## config.mk

```make
export PLATFORM = ihp-sg13g2
export DESIGN_NAME = fp_normalize_pipe_flat
export DESIGN_NICKNAME = d
export VERILOG_FILES = /design/src/rtl/fp_normalize_pipe_if.sv /design/src/rtl/fp_normalize_pipe.sv /design/src/flat_wrapper.sv
export SDC_FILE = /design/constraint.sdc
export NUM_CORES = 1
export LEC_CHECK = 0
export BUFFER_PORTS_ARGS = -buffer_cell sg13g2_buf_2
export CORE_AREA = 18 18 160 163
export CTS_CLUSTER_DIAMETER = 60
export DETAILED_ROUTE_END_ITERATION = 8
export DIE_AREA = 0 0 178 181
export GPL_ROUTABILITY_DRIVEN = 0
export HOLD_SLACK_MARGIN = 0.15
export PLACE_DENSITY = 0.77
export SLEW_MARGIN = 20
export SYNTH_ARGS = -nofsm -noshare
export SYNTH_HDL_FRONTEND = slang
export SYNTH_SLANG_ARGS = --single-unit
```

## constraint.sdc

```tcl
create_clock -name clk -period 2.1 [get_ports clk]
set_input_delay 0.105 -clock clk [delete_from_list [all_inputs] [get_ports clk]]
set_output_delay 0.105 -clock clk [all_outputs]
set_load 0.1 [all_outputs]
```

## src/rtl/fp_normalize_pipe_if.sv

```systemverilog
// Handshake and data bundle for the FP normalise/round pipeline.
// The upstream side (in_*) carries the aligned significand, carry and GRS bits;
// the downstream side (out_*) carries the packed-ready result and flags.
// The DUT connects through the slave modport, the driver through master.
`timescale 1ns/1ps
interface fp_normalize_pipe_if #(
  parameter int EXP_W = 8,
  parameter int MAN_W = 23
) ();
  logic             in_valid;
  logic             in_ready;
  logic             in_sign;
  logic [EXP_W-1:0] in_exp;
  logic [MAN_W:0]   in_mant;
  logic             in_carry;
  logic             in_guard;
  logic             in_round;
  logic             in_sticky;

  logic             out_valid;
  logic             out_ready;
  logic             out_sign;
  logic [EXP_W-1:0] out_exp;
  logic [MAN_W-1:0] out_mant;
  logic             out_overflow;
  logic             out_underflow;
  logic             out_inexact;

  modport master (
    output in_valid, in_sign, in_exp, in_mant, in_carry, in_guard, in_round, in_sticky,
    output out_ready,
    input  in_ready,
    input  out_valid, out_sign, out_exp, out_mant, out_overflow, out_underflow, out_inexact
  );

  modport slave (
    input  in_valid, in_sign, in_exp, in_mant, in_carry, in_guard, in_round, in_sticky,
    input  out_ready,
    output in_ready,
    output out_valid, out_sign, out_exp, out_mant, out_overflow, out_underflow, out_inexact
  );
endinterface

```

## src/rtl/fp_normalize_pipe.sv

```systemverilog
// Two-stage normalise-and-round stage for the FP adder datapath.
//   Stage 1: normalise by right shift on carry-out or left shift by the
//            leading-zero count; classify zero and tiny results.
//   Stage 2: round-to-nearest-even, overflow/underflow detection, flags.
// Valid/ready on both sides; in_ready is combinational from out_ready.
// Optional macro FPNORM_SUBNORMAL_EN: gradual underflow (subnormal results)
// instead of the default flush-to-zero.
`timescale 1ns/1ps
module fp_normalize_pipe #(
  parameter int EXP_W = 8,
  parameter int MAN_W = 23
) (
  input  logic              clk,
  input  logic              reset_n,
  fp_normalize_pipe_if.slave bus
);

  // Exponent arithmetic is done signed with two spare bits so that both the
  // carry increment and the LZC decrement fit without wrapping.
  localparam int             XW      = EXP_W + 2;
  localparam int             LZ_W    = $clog2(MAN_W + 2);
  localparam logic [XW-1:0]  EXP_MAX = XW'((1 << EXP_W) - 1);

  // Stage-1 payload: normalised fraction (implicit bit dropped) plus GRS.
  typedef struct packed {
    logic             sign;
    logic             zero;
    logic             tiny;
    logic [XW-1:0]    exp;
    logic [MAN_W-1:0] frac;
    logic             g;
    logic             r;
    logic             s;
  } norm_t;

  // Stage-2 payload: the final result as presented on the output port.
  typedef struct packed {
    logic             sign;
    logic [EXP_W-1:0] exp;
    logic [MAN_W-1:0] mant;
    logic             ovf;
    logic             unf;
    logic             inx;
  } res_t;

  logic  s1_valid_q, s1_valid_d;
  logic  s2_valid_q, s2_valid_d;
  norm_t s1_q, s1_d, norm;
  res_t  s2_q, s2_d, rnd;
  logic  s1_adv, s2_adv;

  // A stage moves forward when it is empty or its successor is moving.
  assign s2_adv      = !s2_valid_q || bus.out_ready;
  assign s1_adv      = !s1_valid_q || s2_adv;
  assign bus.in_ready = s1_adv;

  logic [LZ_W-1:0] lz;

  // Leading-zero count of the incoming significand (highest set bit wins).
  always_comb begin
    // NOTE: every combinational output gets a default first so no path leaves it unassigned (no latch).
    lz = '0;
    for (int i = 0; i <= MAN_W; i++) begin
      if (bus.in_mant[i]) lz = LZ_W'(MAN_W - i);
    end
  end

  logic [XW-1:0]        lz_x, exp_in_x, shamt;
  logic signed [XW-1:0] exp_lz;
  logic [MAN_W+1:0]     ext_sh;

  // Stage-1 normalisation: carry right-shift, LZC left-shift or zero beat.
  always_comb begin
    norm      = '0;
    lz_x      = XW'(lz);
    exp_in_x  = XW'(bus.in_exp);
    exp_lz    = $signed(exp_in_x) - $signed(lz_x);
    shamt     = lz_x;
    ext_sh    = '0;
    norm.sign = bus.in_sign;
    if (!bus.in_carry && (bus.in_mant == '0)) begin
      norm.zero = 1'b1;
    end else if (bus.in_carry) begin
      // {1, mant} >> 1: the new implicit bit is the carry, mant[0] becomes G.
      norm.frac = bus.in_mant[MAN_W:1];
      norm.g    = bus.in_mant[0];
      norm.r    = bus.in_guard;
      norm.s    = bus.in_round | bus.in_sticky;
      norm.exp  = exp_in_x + XW'(1);
    end else begin
      norm.tiny = exp_lz[XW-1] || (exp_lz == '0);
`ifdef FPNORM_SUBNORMAL_EN
      // Stop the shift where the exponent reaches the subnormal boundary.
      if (norm.tiny) shamt = (exp_in_x == '0) ? '0 : exp_in_x - XW'(1);
`endif
      // The implicit bit is dropped before the shift: when shamt > 0 it is
      // zero anyway, and when shamt = 0 it is exactly the bit being discarded.
      ext_sh    = {bus.in_mant[MAN_W-1:0], bus.in_guard, bus.in_round} << shamt;
      norm.frac = ext_sh[MAN_W+1:2];
      norm.g    = ext_sh[1];
      norm.r    = ext_sh[0];
      norm.s    = bus.in_sticky;
      norm.exp  = norm.tiny ? '0 : exp_lz;
    end
  end

  logic             inc;
  logic [MAN_W:0]   sum;
  logic [XW-1:0]    exp_f;

  // Stage-2 RNE rounding, overflow saturation and underflow handling.
  always_comb begin
    rnd      = '0;
    inc      = s1_q.g & (s1_q.r | s1_q.s | s1_q.frac[0]);
    sum      = {1'b0, s1_q.frac} + (MAN_W+1)'(inc);
    // A fraction carry means the significand became 10.000..: bump exponent.
    exp_f    = s1_q.exp + XW'(sum[MAN_W]);
    rnd.sign = s1_q.sign;
    if (s1_q.zero) begin
      rnd.sign = s1_q.sign;
    end else if (s1_q.tiny) begin
`ifdef FPNORM_SUBNORMAL_EN
      // A carry into the implicit position promotes the subnormal to exp=1.
      rnd.exp  = EXP_W'(sum[MAN_W]);
      rnd.mant = sum[MAN_W-1:0];
      rnd.inx  = s1_q.g | s1_q.r | s1_q.s;
      rnd.unf  = s1_q.g | s1_q.r | s1_q.s;
`else
      rnd.unf  = 1'b1;
      rnd.inx  = 1'b1;
`endif
    end else if (exp_f >= EXP_MAX) begin
      rnd.exp = '1;
      rnd.ovf = 1'b1;
      rnd.inx = 1'b1;
    end else begin
      rnd.exp  = exp_f[EXP_W-1:0];
      rnd.mant = sum[MAN_W-1:0];
      rnd.inx  = s1_q.g | s1_q.r | s1_q.s;
    end
  end

  // Next-state for both pipeline stages; bubbles load all-zero payloads so
  // the output flags read 0 whenever out_valid is low.
  always_comb begin
    s1_valid_d = s1_valid_q;
    s1_d       = s1_q;
    s2_valid_d = s2_valid_q;
    s2_d       = s2_q;
    if (s1_adv) begin
      s1_valid_d = bus.in_valid;
      s1_d       = bus.in_valid ? norm : '0;
    end
    if (s2_adv) begin
      s2_valid_d = s1_valid_q;
      s2_d       = s1_valid_q ? rnd : '0;
    end
  end

  // Pipeline registers with asynchronous clear.
  always_ff @(posedge clk or negedge reset_n) begin
    if (!reset_n) begin
      // NOTE: data registers are cleared too, so a reset mid-stall leaves no stale result on the port.
      s1_valid_q <= 1'b0;
      s2_valid_q <= 1'b0;
      s1_q       <= '0;
      s2_q       <= '0;
    end else begin
      // NOTE: non-blocking assignments so every flop samples pre-edge values.
      s1_valid_q <= s1_valid_d;
      s2_valid_q <= s2_valid_d;
      s1_q       <= s1_d;
      s2_q       <= s2_d;
    end
  end

  assign bus.out_valid     = s2_valid_q;
  assign bus.out_sign      = s2_q.sign;
  assign bus.out_exp       = s2_q.exp;
  assign bus.out_mant      = s2_q.mant;
  assign bus.out_overflow  = s2_q.ovf;
  assign bus.out_underflow = s2_q.unf;
  assign bus.out_inexact   = s2_q.inx;

endmodule

```

## src/flat_wrapper.sv

```systemverilog
// flat-port wrapper written by rule: the top's interface ports become plain ports
module fp_normalize_pipe_flat 
#(
  parameter int EXP_W = 8,
  parameter int MAN_W = 23
)
  (clk, reset_n, bus_in_valid, bus_in_sign, bus_in_exp, bus_in_mant, bus_in_carry, bus_in_guard, bus_in_round, bus_in_sticky, bus_out_ready, bus_in_ready, bus_out_valid, bus_out_sign, bus_out_exp, bus_out_mant, bus_out_overflow, bus_out_underflow, bus_out_inexact);
  fp_normalize_pipe_if #(.EXP_W(EXP_W), .MAN_W(MAN_W)) bus_i ();
  input  logic clk;
  input  logic reset_n;
  input wire logic [$bits(bus_i.in_valid)-1:0] bus_in_valid;
  input wire logic [$bits(bus_i.in_sign)-1:0] bus_in_sign;
  input wire logic [$bits(bus_i.in_exp)-1:0] bus_in_exp;
  input wire logic [$bits(bus_i.in_mant)-1:0] bus_in_mant;
  input wire logic [$bits(bus_i.in_carry)-1:0] bus_in_carry;
  input wire logic [$bits(bus_i.in_guard)-1:0] bus_in_guard;
  input wire logic [$bits(bus_i.in_round)-1:0] bus_in_round;
  input wire logic [$bits(bus_i.in_sticky)-1:0] bus_in_sticky;
  input wire logic [$bits(bus_i.out_ready)-1:0] bus_out_ready;
  output wire logic [$bits(bus_i.in_ready)-1:0] bus_in_ready;
  output wire logic [$bits(bus_i.out_valid)-1:0] bus_out_valid;
  output wire logic [$bits(bus_i.out_sign)-1:0] bus_out_sign;
  output wire logic [$bits(bus_i.out_exp)-1:0] bus_out_exp;
  output wire logic [$bits(bus_i.out_mant)-1:0] bus_out_mant;
  output wire logic [$bits(bus_i.out_overflow)-1:0] bus_out_overflow;
  output wire logic [$bits(bus_i.out_underflow)-1:0] bus_out_underflow;
  output wire logic [$bits(bus_i.out_inexact)-1:0] bus_out_inexact;
  assign bus_i.in_valid = bus_in_valid;
  assign bus_i.in_sign = bus_in_sign;
  assign bus_i.in_exp = bus_in_exp;
  assign bus_i.in_mant = bus_in_mant;
  assign bus_i.in_carry = bus_in_carry;
  assign bus_i.in_guard = bus_in_guard;
  assign bus_i.in_round = bus_in_round;
  assign bus_i.in_sticky = bus_in_sticky;
  assign bus_i.out_ready = bus_out_ready;
  assign bus_in_ready = bus_i.in_ready;
  assign bus_out_valid = bus_i.out_valid;
  assign bus_out_sign = bus_i.out_sign;
  assign bus_out_exp = bus_i.out_exp;
  assign bus_out_mant = bus_i.out_mant;
  assign bus_out_overflow = bus_i.out_overflow;
  assign bus_out_underflow = bus_i.out_underflow;
  assign bus_out_inexact = bus_i.out_inexact;
  fp_normalize_pipe #(.EXP_W(EXP_W), .MAN_W(MAN_W)) u_core (.clk(clk), .reset_n(reset_n), .bus(bus_i));
endmodule
```

==> results of run 1 <==
-- metrics by stage --
step / hold slack (ps) / TNS [ps]
2_1_floorplan: 202 / 0
3_3_place_gp: 273 / 0
3_5_place_dp: 275 / -12.3
4_1_cts: 156 / 0
5_1_grt: 182 / -799
6_report: 170 / -0.168
-- placed cells by master (no fill, tap or decap), drive strengths merged, types with 8 or more instances in the layout --
cell type	count
buf	220
nor3	15
and2	14
nand2	95
nand3	24
a221oi	13
o21ai	88
dlygate4sd3	19
mux2	53
dfrbpq	75
a22oi	24
a21o	17
and4	8
nor4	17
xnor2	19
xor2	17
nand2b	19
a21oi	44
nor2b	9
inv	40
nor2	38
or2	14
-- where the power goes --
part | internal (uW) | switching [uW]
combinational | 339 | 615
sequential | 2110 | 71.3
clock | 1140 | 449
-- routing by layer --
metal / vias up / GRT usage
Metal1: 2981 / -
Metal5: - / 0
Metal2: 2812 / 0.254
Metal3: 255 / 0.142
Metal4: 0 / 0.00110
-- worst reg2reg max path, delay by kind of cell, from the launching register on --
family          cells  stage delay (ps)
simple gates        8             1310
flops               1              210
xor+xnor            1              130
buf+inv             1              110
compound gates      1              100
-- worst max path at each step --
| stage | end | slack, ps | cells after the start |
|---|---|---|---|
| after floorplan | u_core.bus.out_exp[4]$_DFFE_PN0P_ | 120 | 14 |
| after global placement | u_core.s1_q[22]$_DFFE_PN0P_ | 20 | 12 |
| after detailed placement | u_core.s1_q[22]$_DFFE_PN0P_ | -7 | 12 |
| after CTS | u_core.s1_q[26]$_DFFE_PN0P_ | 7 | 13 |
| after global routing | u_core.s1_q[26]$_DFFE_PN0P_ | -130 | 15 |
| final | u_core.s1_q[26]$_DFFE_PN0P_ | -0.2 | 14 |
-- what timing repair did --
action,4_1_cts,5_1_grt
setup buffers,0,36
gates resized for setup,0,46
hold endpoints to repair,29,1
hold buffers,22,1
endpoints found under the setup margin,0,52
-- cell families after synthesis --
kind of cell	after synthesis	synth area share
flops	75	0.346
buf+inv	103	0.0858
xor+xnor	36	0.0492
mux	60	0.116
compound gates	186	0.176
simple gates	270	0.227
-- state kept, by name, indices dropped and copies added, names as in the netlist --
register,count
u_core.bus.out_mant,23
u_core.bus.out_underflow,1
u_core.rnd,1
u_core.bus.out_exp,8
u_core.bus.out_sign,1
u_core.s1_valid_q,1
u_core.bus.out_overflow,1
u_core.bus.out_inexact,1
u_core.s1_q,37
u_core.bus.out_valid,1
-- final cells by class --
| type | count | area (sq um) | area share |
|---|---|---|---|
| flip-flops and latches | 75 | 3670 | 0.285 |
| clock buffers | 17 | 749 | 0.0582 |
| multi-input cells | 552 | 6130 | 0.476 |
| clock inverters | 5 | 27.2 | 0.00211 |
| inverters | 35 | 192 | 0.0149 |
| repair buffers | 226 | 2100 | 0.163 |
==> out/metrics.csv, run 1 <==
stage;metric;value;unit
routing;wire_per_inst;26.7;um
synthesis;synth_top_area_share;0.346;
cts;path_clk_slew;30;ps
grt;grtUsageTotal;0.0965;
sta;drv_fanout;1;
worst_setup_path;crit_fanout;7;
worst_setup_path;cp_num_buf_inv;3;
cts;cts.sinks;75;
hold_path;hp-class;in -> reg;
worst_setup_path;slowest_stage;dlygate4sd3_1;
final_layout;final_cell_count_no_fill;910;
grt;antenna_found_initial;0;
worst_setup_path;worstReg2RegEnd;u_core.bus.out_exp[4]$_DFFE_PN0P_;
sta;finalCritPeriodShare;1.00;
synthesis;syn-cell-area;0.0106;sq mm
synthesis;ys_types;37;
sta;clock.fmax;476;MHz
grt;overflow;0;
placed_design;dp_hpwl;18700;um
sta;finalCriticalPeriod;2100;ps
floorplan;pin_count;78;
cts;clock_tree.buffer_depth;2;
routing;highest_layer;Metal4;
worst_setup_path;crit_path_start_kind;input pin;
synthesis;yosysWarnings;1;
synthesis;synth_most_common_cell;nand2_1;
pwr;leakage;0.553;uW
placed_design;placed_cell_area;0.0113;sq mm
synthesis;avgSynthCellArea;14.5;sq um
hold_path;min_from;bus_in_mant[15];
synthesis;syn-num-nets;771;
status;violations;fanout limit, setup timing;
sta;clock_skew;6.54;ps
grt;grt_pass1_wl;36600;um
final_layout;antenna_cells;0;
flow_run;maxCapViolCount;0;
floorplan;taps;0;
status;status;finished, violations left;
worst_setup_path;required;2260;ps
worst_setup_path;cp.arrival;2260;ps
hold_path;holdPathEnd;u_core.s1_q[17]$_DFFE_PN0P_;
worst_setup_path;r2r_cells;11;
final_layout;drive_gt1_frac;0.156;
sta;setup_viol;1;
sta;maxSlewViolCount;0;
placed_design;io_buffers;77;
worst_setup_path;slowest_delay;360;ps
sta;worst_slew_pin_slew;327;ps
synthesis;yosysTopAreaCell;dfrbpq_1;
routing;drtPass1Iterations;4;
routing;drt_iter0_drc;483;
worst_setup_path;path_class;in -> reg;
floorplan;die_w;178;um
final_layout;utilization;0.633;
routing;metal2_length;12800;um
synthesis;synth_ff_type;dfrbpq_1;
floorplan;core;0.0203;sq mm
pwr;total_power;4730;uW
synthesis;ys_seq_elements;75;
cts;h-tree-depth;4;
worst_setup_path;end_kind;flop;
sta;max_slew_margin;0.870;
cts;clock_latency;290;ps
floorplan;initial_utilization;0.522;
floorplan;dieHeight;181;um
worst_setup_path;r2r-start;u_core.s1_q[5]$_DFFE_PN0P_;
cts;cts_buffers;17;
routing;via_per_inst;6.65;
grt;grt_max_degree;17;
final_layout;syn_to_final_growth;21.3;%
final_layout;design_area;0.0129;sq mm
pwr;p_per_area;367;mW/mm^2
floorplan;dieArea;0.0322;sq mm
sta;hold_violations;0;
cts;clockRootBuffer;buf_8;
routing;metal3_length;10000;um
grt;grt_pass1_vias;5742;
routing;drc;0;
routing;ant_nets;0;
floorplan;rows;38;
routing;wl_metal4;1450;um
hold_path;holdPathStages;5;
sta;worst_slack;-0.168;ps
synthesis;synth_commonest_cells;94 x nand2_1, 88 x o21ai_1, 75 x dfrbpq_1, 53 x mux2_1, 43 x a21oi_1;
routing;vias;6048;
synthesis;synth_area_leaders;dfrbpq_1 35%, mux2_1 9.1%, o21ai_1 7.5%;
routing;totalWireLength;24300;um
synthesis;netlist_instances;730;
final_layout;fill_cells;1040;
worst_setup_path;crit_start;bus_in_mant[12];
final_layout;layout.nets;948;
cts;cts_tree;built;
placed_design;place_ws;-6.64;ps
placed_design;place_inst;829;
synthesis;yosysSeqAreaShare;0.346;
worst_setup_path;cp_top_family;simple AND/OR/NAND/NOR gates;
pwr;irDropWorstVdd;7.42;mV
worst_setup_path;cp_cell_sequence;dlygate4sd3_1 -> buf_4 -> or4_1 -> nand2b_2 -> nand2b_2 -> xnor2_1 -> buf_1 -> nor4_2 -> nor4_2 -> nand3_1 -> a22oi_1 -> and4_2 -> a221oi_1 -> o21ai_1;
worst_setup_path;rrSetupSlack;120;ps
No activity file was read; power rests on OpenSTA's default activity.
==> run 2, diff against run 1 <==
==> constraint.sdc (replaced) <==
create_clock -name clk -period 1.7 [get_ports clk]
set_input_delay 0 -clock clk [delete_from_list [all_inputs] [get_ports clk]]
set_output_delay 0 -clock clk [all_outputs]
set_load 0.1 [all_outputs]
==> out/metrics.csv, run 2 (synthesis results as in run 1) <==
stage;metric;value;unit;change
pwr;p_clk_frac;0.334;;-0.003
worst_setup_path;path_class;reg -> reg;;
floorplan;dieHeight;181;um;unchanged
final_layout;top_register;u_core.s1_q;;
sta;clock_skew;4.05;ps;-2.49 ps
sta;clock.fmax;564;MHz;
worst_setup_path;crit_end;u_core.bus.out_mant[2]$_DFFE_PN0P_;;
sta;drv_fanout;1;;unchanged
grt;grt_pass1_vias;6110;;+6.4%
placed_design;io_buffers;77;;unchanged
worst_setup_path;crit_path_frequent_cell;buf_2;;
sta;hold_violations;0;;unchanged
worst_setup_path;r2r_cells;12;;+1
grt;grtUsageTotal;0.105;;+0.00820
routing;metal2_length;13000;um;+1.0%
floorplan;die_w;178;um;unchanged
hold_path;hp-class;in -> reg;;
sta;finalCritPeriodShare;1.04;;
sta;maxSlewViolCount;0;;unchanged
pwr;p_int;4490;uW;+25%
final_layout;antenna_cells;0;;unchanged
sta;rsz0062_at_grt;true;;
routing;drtPass1Iterations;4;;unchanged
worst_setup_path;cp_cell_sequence;and4_1 -> and4_2 -> nand4_1 -> nor2_2 -> nand3_1 -> nor3_2 -> buf_2 -> a21o_1 -> a21oi_2 -> nand2_2 -> buf_2 -> o21ai_1;;
cts;path_clk_slew;30;ps;about the same
worst_setup_path;worstReg2RegEnd;u_core.bus.out_mant[2]$_DFFE_PN0P_;;
cts;cts_buffers;17;;unchanged
final_layout;most-common-layout-cells;170 x buf_1, 97 x buf_2, 93 x nand2_1;;
final_layout;utilization;0.670;;+0.0369
pwr;p_per_area;435;mW/mm^2;+18%
cts;clockRootBuffer;buf_8;;
floorplan;pin_count;78;;unchanged
cts;clock_tree.buffer_depth;2;;unchanged
routing;via_per_inst;6.43;;-3.2%
sta;setup_viol;30;;+29
worst_setup_path;slowest_delay;190;ps;-170 ps
floorplan;taps;0;;unchanged
floorplan;initial_utilization;0.522;;unchanged
status;status;finished, violations left;;
sta;worst_slew_pin_slew;291;ps;-35.9 ps
sta;worst_slack;-72.3;ps;-72.1 ps
final_layout;syn_to_final_growth;28.4;%;
routing;wire_per_inst;25.4;um;-4.9%
pwr;combPwrFrac;0.211;;+0.009
final_layout;layout.nets;1033;;+9.0%
cts;h-tree-depth;4;;unchanged
cts;cts_tree;built;;
grt;antenna_found_initial;0;;unchanged
worst_setup_path;slowest_stage;nor3_2;;
grt;overflow;0;;unchanged
worst_setup_path;required;1870;ps;-390 ps
routing;drt_iter0_drc;536;;+11%
routing;ant_nets;0;;unchanged
routing;totalWireLength;25300;um;+3.9%
final_layout;drive_gt1_frac;0.158;;+0.00174
sta;holdWs;169;ps;-1.58 ps
worst_setup_path;r2r-start;u_core.s1_q[5]$_DFFE_PN0P_;;
routing;vias;6400;;+5.8%
floorplan;dieArea;0.0322;sq mm;unchanged
routing;drc;0;;unchanged
final_layout;final_common_cell;buf_1;;
worst_setup_path;crit_path_start_kind;flop;;
worst_setup_path;crit_fanout;6;;-1
worst_setup_path;cp.arrival;1940;ps;-320 ps
pwr;p_sw;1430;uW;+26%
pwr;leakage;0.524;uW;-5.4%
cts;cts.sinks;75;;unchanged
routing;metal3_length;10200;um;+2.1%
floorplan;rows;38;;unchanged
grt;grt_pass1_wl;40000;um;+9.1%
worst_setup_path;crit_start;u_core.s1_q[5]$_DFFE_PN0P_;;
routing;wl_metal4;2070;um;+42%
worst_setup_path;rrSetupSlack;-70;ps;-190 ps
flow_run;maxCapViolCount;0;;unchanged
placed_design;dp_hpwl;20000;um;+7.1%
worst_setup_path;end_kind;flop;;
sta;max_slew_margin;0.884;;+0.0143
cts;clock_latency;290;ps;about the same
floorplan;core;0.0203;sq mm;unchanged
final_layout;largest_reg_flops;37;;unchanged
grt;grt_max_degree;17;;unchanged
pwr;total_power;5930;uW;+25%
pwr;switching_share;0.242;;+0.00163
placed_design;place_ws;-189;ps;-183 ps
final_layout;fill_cells;971;;-6.6%
sta;timing.setup.tns;-1700;ps;-1700 ps
pwr;irDropWorstVdd;5.60;mV;-25%
pwr;seq_power_share;0.455;;-0.006
sta;finalCriticalPeriod;1770;ps;
status;violations;fanout limit, setup timing;;
[run 2: changes by cell type in the layout (fill, tap and decap cells not counted), sizes merged]
| cell | previous run | this run |
|---|---|---|
| buf | 220 | 295 |
| dlygate4sd2 | 4 | 0 |
| dlygate4sd3 | 19 | 33 |
[run 2: worst max-delay path: cells and delay by family (launching register included)]
kind | cells | cell delay, ps
flops | 1 | 180
compound gates | 3 | 270
buf+inv | 2 | 230
simple gates | 7 | 980
[run 2: final cells by class]
| cell class | instances | area (sq um) | share of cell area |
|---|---|---|---|
| inverter | 35 | 196 | 0.0144 |
| clock inverter | 5 | 27.2 | 0.00200 |
| clock buffer | 17 | 749 | 0.0550 |
| multi-input combinational | 552 | 6120 | 0.449 |
| sequential | 75 | 3670 | 0.270 |
| timing repair buffer | 311 | 2860 | 0.210 |
[run 2: stage by stage]
step,instances,area (sq um)
6_report,995,13600
5_1_grt,995,13600
4_1_cts,986,13500
3_5_place_dp,928,12100
3_3_place_gp,928,12100
2_1_floorplan,730,10700
[run 2: how the worst min path moves through the flow]
stage | start | end | slack [ps] | depth (start not counted)
finish | bus_in_mant[22] | u_core.s1_q[24]$_DFFE_PN0P_ | 170 | 5
global route | bus_in_mant[22] | u_core.s1_q[24]$_DFFE_PN0P_ | 180 | 5
CTS | bus_in_mant[22] | u_core.s1_q[24]$_DFFE_PN0P_ | 150 | 5
detailed placement | bus_in_sign | u_core.rnd[34]$_DFFE_PN0P_ | 190 | 3
global placement | bus_in_sign | u_core.rnd[34]$_DFFE_PN0P_ | 200 | 3
floorplan | reset_n | u_core.bus.out_exp[0]$_DFFE_PN0P_ | 100 | 0
[run 2: repair_timing]
| action | in CTS | in global routing |
|---|---|---|
| setup buffers | 3 | 9 |
| hold endpoints to repair | 40 | 0 |
| endpoints found under the setup margin | 27 | 50 |
| pin swaps | 2 | 18 |
| resized for setup | 6 | 21 |
| hold buffers | 33 | 0 |
[run 2: power groups by stage]
stage,logic (uW),clock network [uW],registers (uW)
3_3_place_gp,1140,0,2700
4_1_cts,1230,2000,2700
6_report,1250,1980,2700
3_5_place_dp,1170,0,2710
2_1_floorplan,548,0,2980
5_1_grt,1340,2070,2710
[run 2: metal layers]
metal,up-vias,track usage,share of wire
Metal1,3154,-,-
Metal2,2899,0.287,0.51
Metal3,347,0.145,0.40
Metal4,0,0.00110,0.082
Metal5,-,0,0
==> run 3, diff against run 2 <==
--- a/config.mk
+++ b/config.mk
@@ -5,14 +5,15 @@
 export SDC_FILE = /design/constraint.sdc
 export NUM_CORES = 1
 export LEC_CHECK = 0
+export ABC_AREA = 1
 export BUFFER_PORTS_ARGS = -buffer_cell sg13g2_buf_2
-export CORE_AREA = 18 18 160 163
+export CORE_AREA = 18 18 155 158
 export CTS_CLUSTER_DIAMETER = 60
 export DETAILED_ROUTE_END_ITERATION = 8
-export DIE_AREA = 0 0 178 181
+export DIE_AREA = 0 0 173 176
 export GPL_ROUTABILITY_DRIVEN = 0
 export HOLD_SLACK_MARGIN = 0.15
-export PLACE_DENSITY = 0.77
+export PLACE_DENSITY = 0.78
 export SLEW_MARGIN = 20
 export SYNTH_ARGS = -nofsm -noshare
 export SYNTH_HDL_FRONTEND = slang
==> out/metrics.csv, run 3 <==
stage;metric;value;unit;change
floorplan;taps;0;;unchanged
flow_run;maxCapViolCount;0;;unchanged
sta;drv_fanout;1;;unchanged
cts;clockRootBuffer;buf_4;;
pwr;leakage;0.342;uW;-35%
routing;drt_iter0_drc;892;;+66%
placed_design;io_buffers;77;;unchanged
synthesis;synth_most_common_cell;nand2_1;;
grt;grtUsageTotal;0.133;;+0.0283
synthesis;synth_ff_type;dfrbpq_1;;
synthesis;synth_comb_area_leader;simple AND/OR/NAND/NOR gates;;
status;violations;fanout limit, setup timing;;
cts;clock_tree.buffer_depth;2;;unchanged
synthesis;yosysSeqAreaShare;0.370;;+0.0242
placed_design;dp_hpwl;18200;um;-9.1%
sta;clock_skew;8.58;ps;+4.53 ps
synthesis;syn-cell-area;0.00992;sq mm;-6.5%
hold_path;hp-class;in -> async;;
worst_setup_path;cp_num_buf_inv;30;;+28
worst_setup_path;slowest_stage;dfrbpq_2;;
synthesis;synth_xor_area_frac;0.0117;;-0.0375
floorplan;die_w;173;um;-2.8%
grt;grt_pass1_vias;7326;;+20%
final_layout;syn_to_final_growth;53.1;%;
worst_setup_path;crit_path_frequent_cell;buf_1;;
final_layout;largest_reg_flops;37;;unchanged
synthesis;syn-num-nets;878;;+14%
synthesis;ys_types;30;;-19%
cts;path_clk_slew;40;ps;about the same
worst_setup_path;end_kind;flop;;
final_layout;design_area;0.0152;sq mm;+11%
pwr;p_per_area;357;mW/mm^2;-18%
sta;hold_violations;0;;unchanged
synthesis;yosys-mux-area-fraction;0.00915;;-0.107
final_layout;final_common_cell;buf_1;;
worst_setup_path;cp.arrival;3430;ps;+1490 ps
synthesis;yosysWarnings;1;;unchanged
routing;drtPass1Iterations;5;;+1
worst_setup_path;cp_top_family;buffers and inverters;;
grt;overflow;0;;unchanged
cts;cts_buffers;17;;unchanged
synthesis;synth_top_area_share;0.370;;+0.0242
worst_setup_path;path_class;reg -> reg;;
worst_setup_path;crit_fanout;2;;-4
cts;clock_latency;340;ps;+50 ps
synthesis;synth_area_leaders;dfrbpq_1 37%, nand2_1 15%, o21ai_1 12%;;
grt;grt_pass1_wl;46600;um;+17%
synthesis;synth_compound_area_frac;0.163;;-0.0129
final_layout;drive_gt1_frac;0.205;;+0.0469
synthesis;yosysTopAreaCell;dfrbpq_1;;
cts;h-tree-depth;4;;unchanged
synthesis;ys_seq_elements;75;;unchanged
sta;worst_slack;-1530;ps;-1460 ps
worst_setup_path;crit_path_start_kind;flop;;
worst_setup_path;required;1900;ps;+30 ps
final_layout;final_cell_count_no_fill;1329;;+34%
floorplan;pin_count;78;;unchanged
floorplan;rows;36;;-5.3%
sta;timing.setup.tns;-51270;ps;-49,580 ps
sta;finalCritPeriodShare;1.90;;+0.858
sta;clock.fmax;310;MHz;-45%
sta;finalCriticalPeriod;3230;ps;+1460 ps
sta;rsz0062_at_grt;true;;
routing;drc;0;;unchanged
final_layout;top_register;u_core.s1_q;;
floorplan;core;0.0186;sq mm;-8.8%
synthesis;netlist_instances;837;;+15%
pwr;irDropWorstVdd;8.10;mV;+45%
routing;wire_per_inst;23.8;um;-6.3%
worst_setup_path;slowest_delay;200;ps;about the same
placed_design;place_inst;1105;;+19%
grt;antenna_found_initial;0;;unchanged
synthesis;avgSynthCellArea;11.9;sq um;-18%
cts;cts.sinks;75;;unchanged
routing;vias;8050;;+26%
synthesis;synth_commonest_cells;206 x nand2_1, 133 x o21ai_1, 119 x inv_1, 75 x dfrbpq_1, 60 x nor2_1;;
cts;cts_tree;built;;
sta;worst_slew_pin_slew;279;ps;-12.2 ps
routing;via_per_inst;6.06;;-5.8%
routing;totalWireLength;31600;um;+25%
final_layout;layout.nets;1357;;+31%
synthesis;synthSimpleGateAreaFrac;0.347;;+0.120
floorplan;dieArea;0.0304;sq mm;-5.5%
sta;setup_viol;66;;+120%
routing;ant_nets;0;;unchanged
floorplan;initial_utilization;0.535;;+0.0129
worst_setup_path;rrSetupSlack;-1530;ps;-1460 ps
grt;grt_max_degree;17;;unchanged
sta;max_slew_margin;0.889;;+0.00487
floorplan;dieHeight;176;um;-2.8%
placed_design;placed_cell_area;0.0122;sq mm;+0.63%
status;status;finished, violations left;;
final_layout;antenna_cells;0;;unchanged
sta;holdWs;231;ps;+62.5 ps
sta;maxSlewViolCount;0;;unchanged
final_layout;most-common-layout-cells;344 x buf_1, 147 x nand2_1, 133 x o21ai_1;;
## run 3: changes by cell type after synthesis, moves of 22 or more
cell     delta
nand2_1   +112
nor2_1     +23
nand2_2    +22
mux2_1     -48
o21ai_1    +45
inv_1      +85
## run 3: metrics by stage
stage / power [uW] / setup slack, ps / util
after CTS: 5230 / -969 / 0.789
after floorplan: 3490 / -1020 / -
after global placement: 3850 / -841 / 0.656
after global routing: 5630 / -1680 / 0.819
after detailed placement: 3870 / -974 / 0.656
final: 5420 / -1530 / 0.819
## run 3: repair_timing
action | CTS | global route
hold buffers | 47 | 2
gates resized for setup | 44 | 109
setup buffers | 138 | 37
pin swaps | 22 | 49
hold endpoints to repair | 76 | 3
setup endpoints to repair | 65 | 69
## run 3: worst reg2reg max path, delay by kind of cell (launching register included)
| family | cells | stage delay (ps) |
|---|---|---|
| flops | 1 | 200 |
| buf+inv | 30 | 2180 |
| simple gates | 7 | 640 |
| compound gates | 1 | 80 |
## run 3: path summary, 6_finish.rpt
kind / startpoint / endpoint / cells past startpoint
min: reset_n / u_core.s1_q[17]$_DFFE_PN0P_ / 2
max reg2reg: u_core.s1_q[3]$_DFFE_PN0P_ / u_core.bus.out_mant[5]$_DFFE_PN0P_ / 38
max in group asynchronous: reset_n / u_core.bus.out_mant[0]$_DFFE_PN0P_ / 4
min reg2reg: u_core.bus.out_mant[22]$_DFFE_PN0P_ / u_core.bus.out_mant[22]$_DFFE_PN0P_ / 2
min in group clk: bus_in_valid / u_core.s1_valid_q$_DFFE_PN0P_ / 4
max: u_core.s1_q[3]$_DFFE_PN0P_ / u_core.bus.out_mant[5]$_DFFE_PN0P_ / 38
## run 3: layout make-up
class                   instances  area, sq um
clock inverters                 5         27.2
inverters                     121          717
flip-flops and latches         75         3680
multi-input cells             603         5630
fillers                       716         3370
repair buffers                498         4660
clock buffers                  27          464
## run 3: cell families after synthesis
group	Yosys count
AOI/OAI and AO/OA	174
xor gates and xnor gates	8
buffers and inverters	159
DFF	75
muxes	5
and+or+nand+nor	416
## run 3: metal layers
metal   track usage  routed length [um]  vias to the layer above
Metal1            -                   -                     3752
Metal2        0.358               14900                     3599
Metal3        0.172               11600                      695
Metal4       0.0307                5110                        4
Metal5            0                  22                        -
## run 3: where the power goes
group | switching, uW | total [uW] | internal, uW
clock network | 505 | 1290 | 785
logic | 923 | 1440 | 518
registers | 79.9 | 2690 | 2610
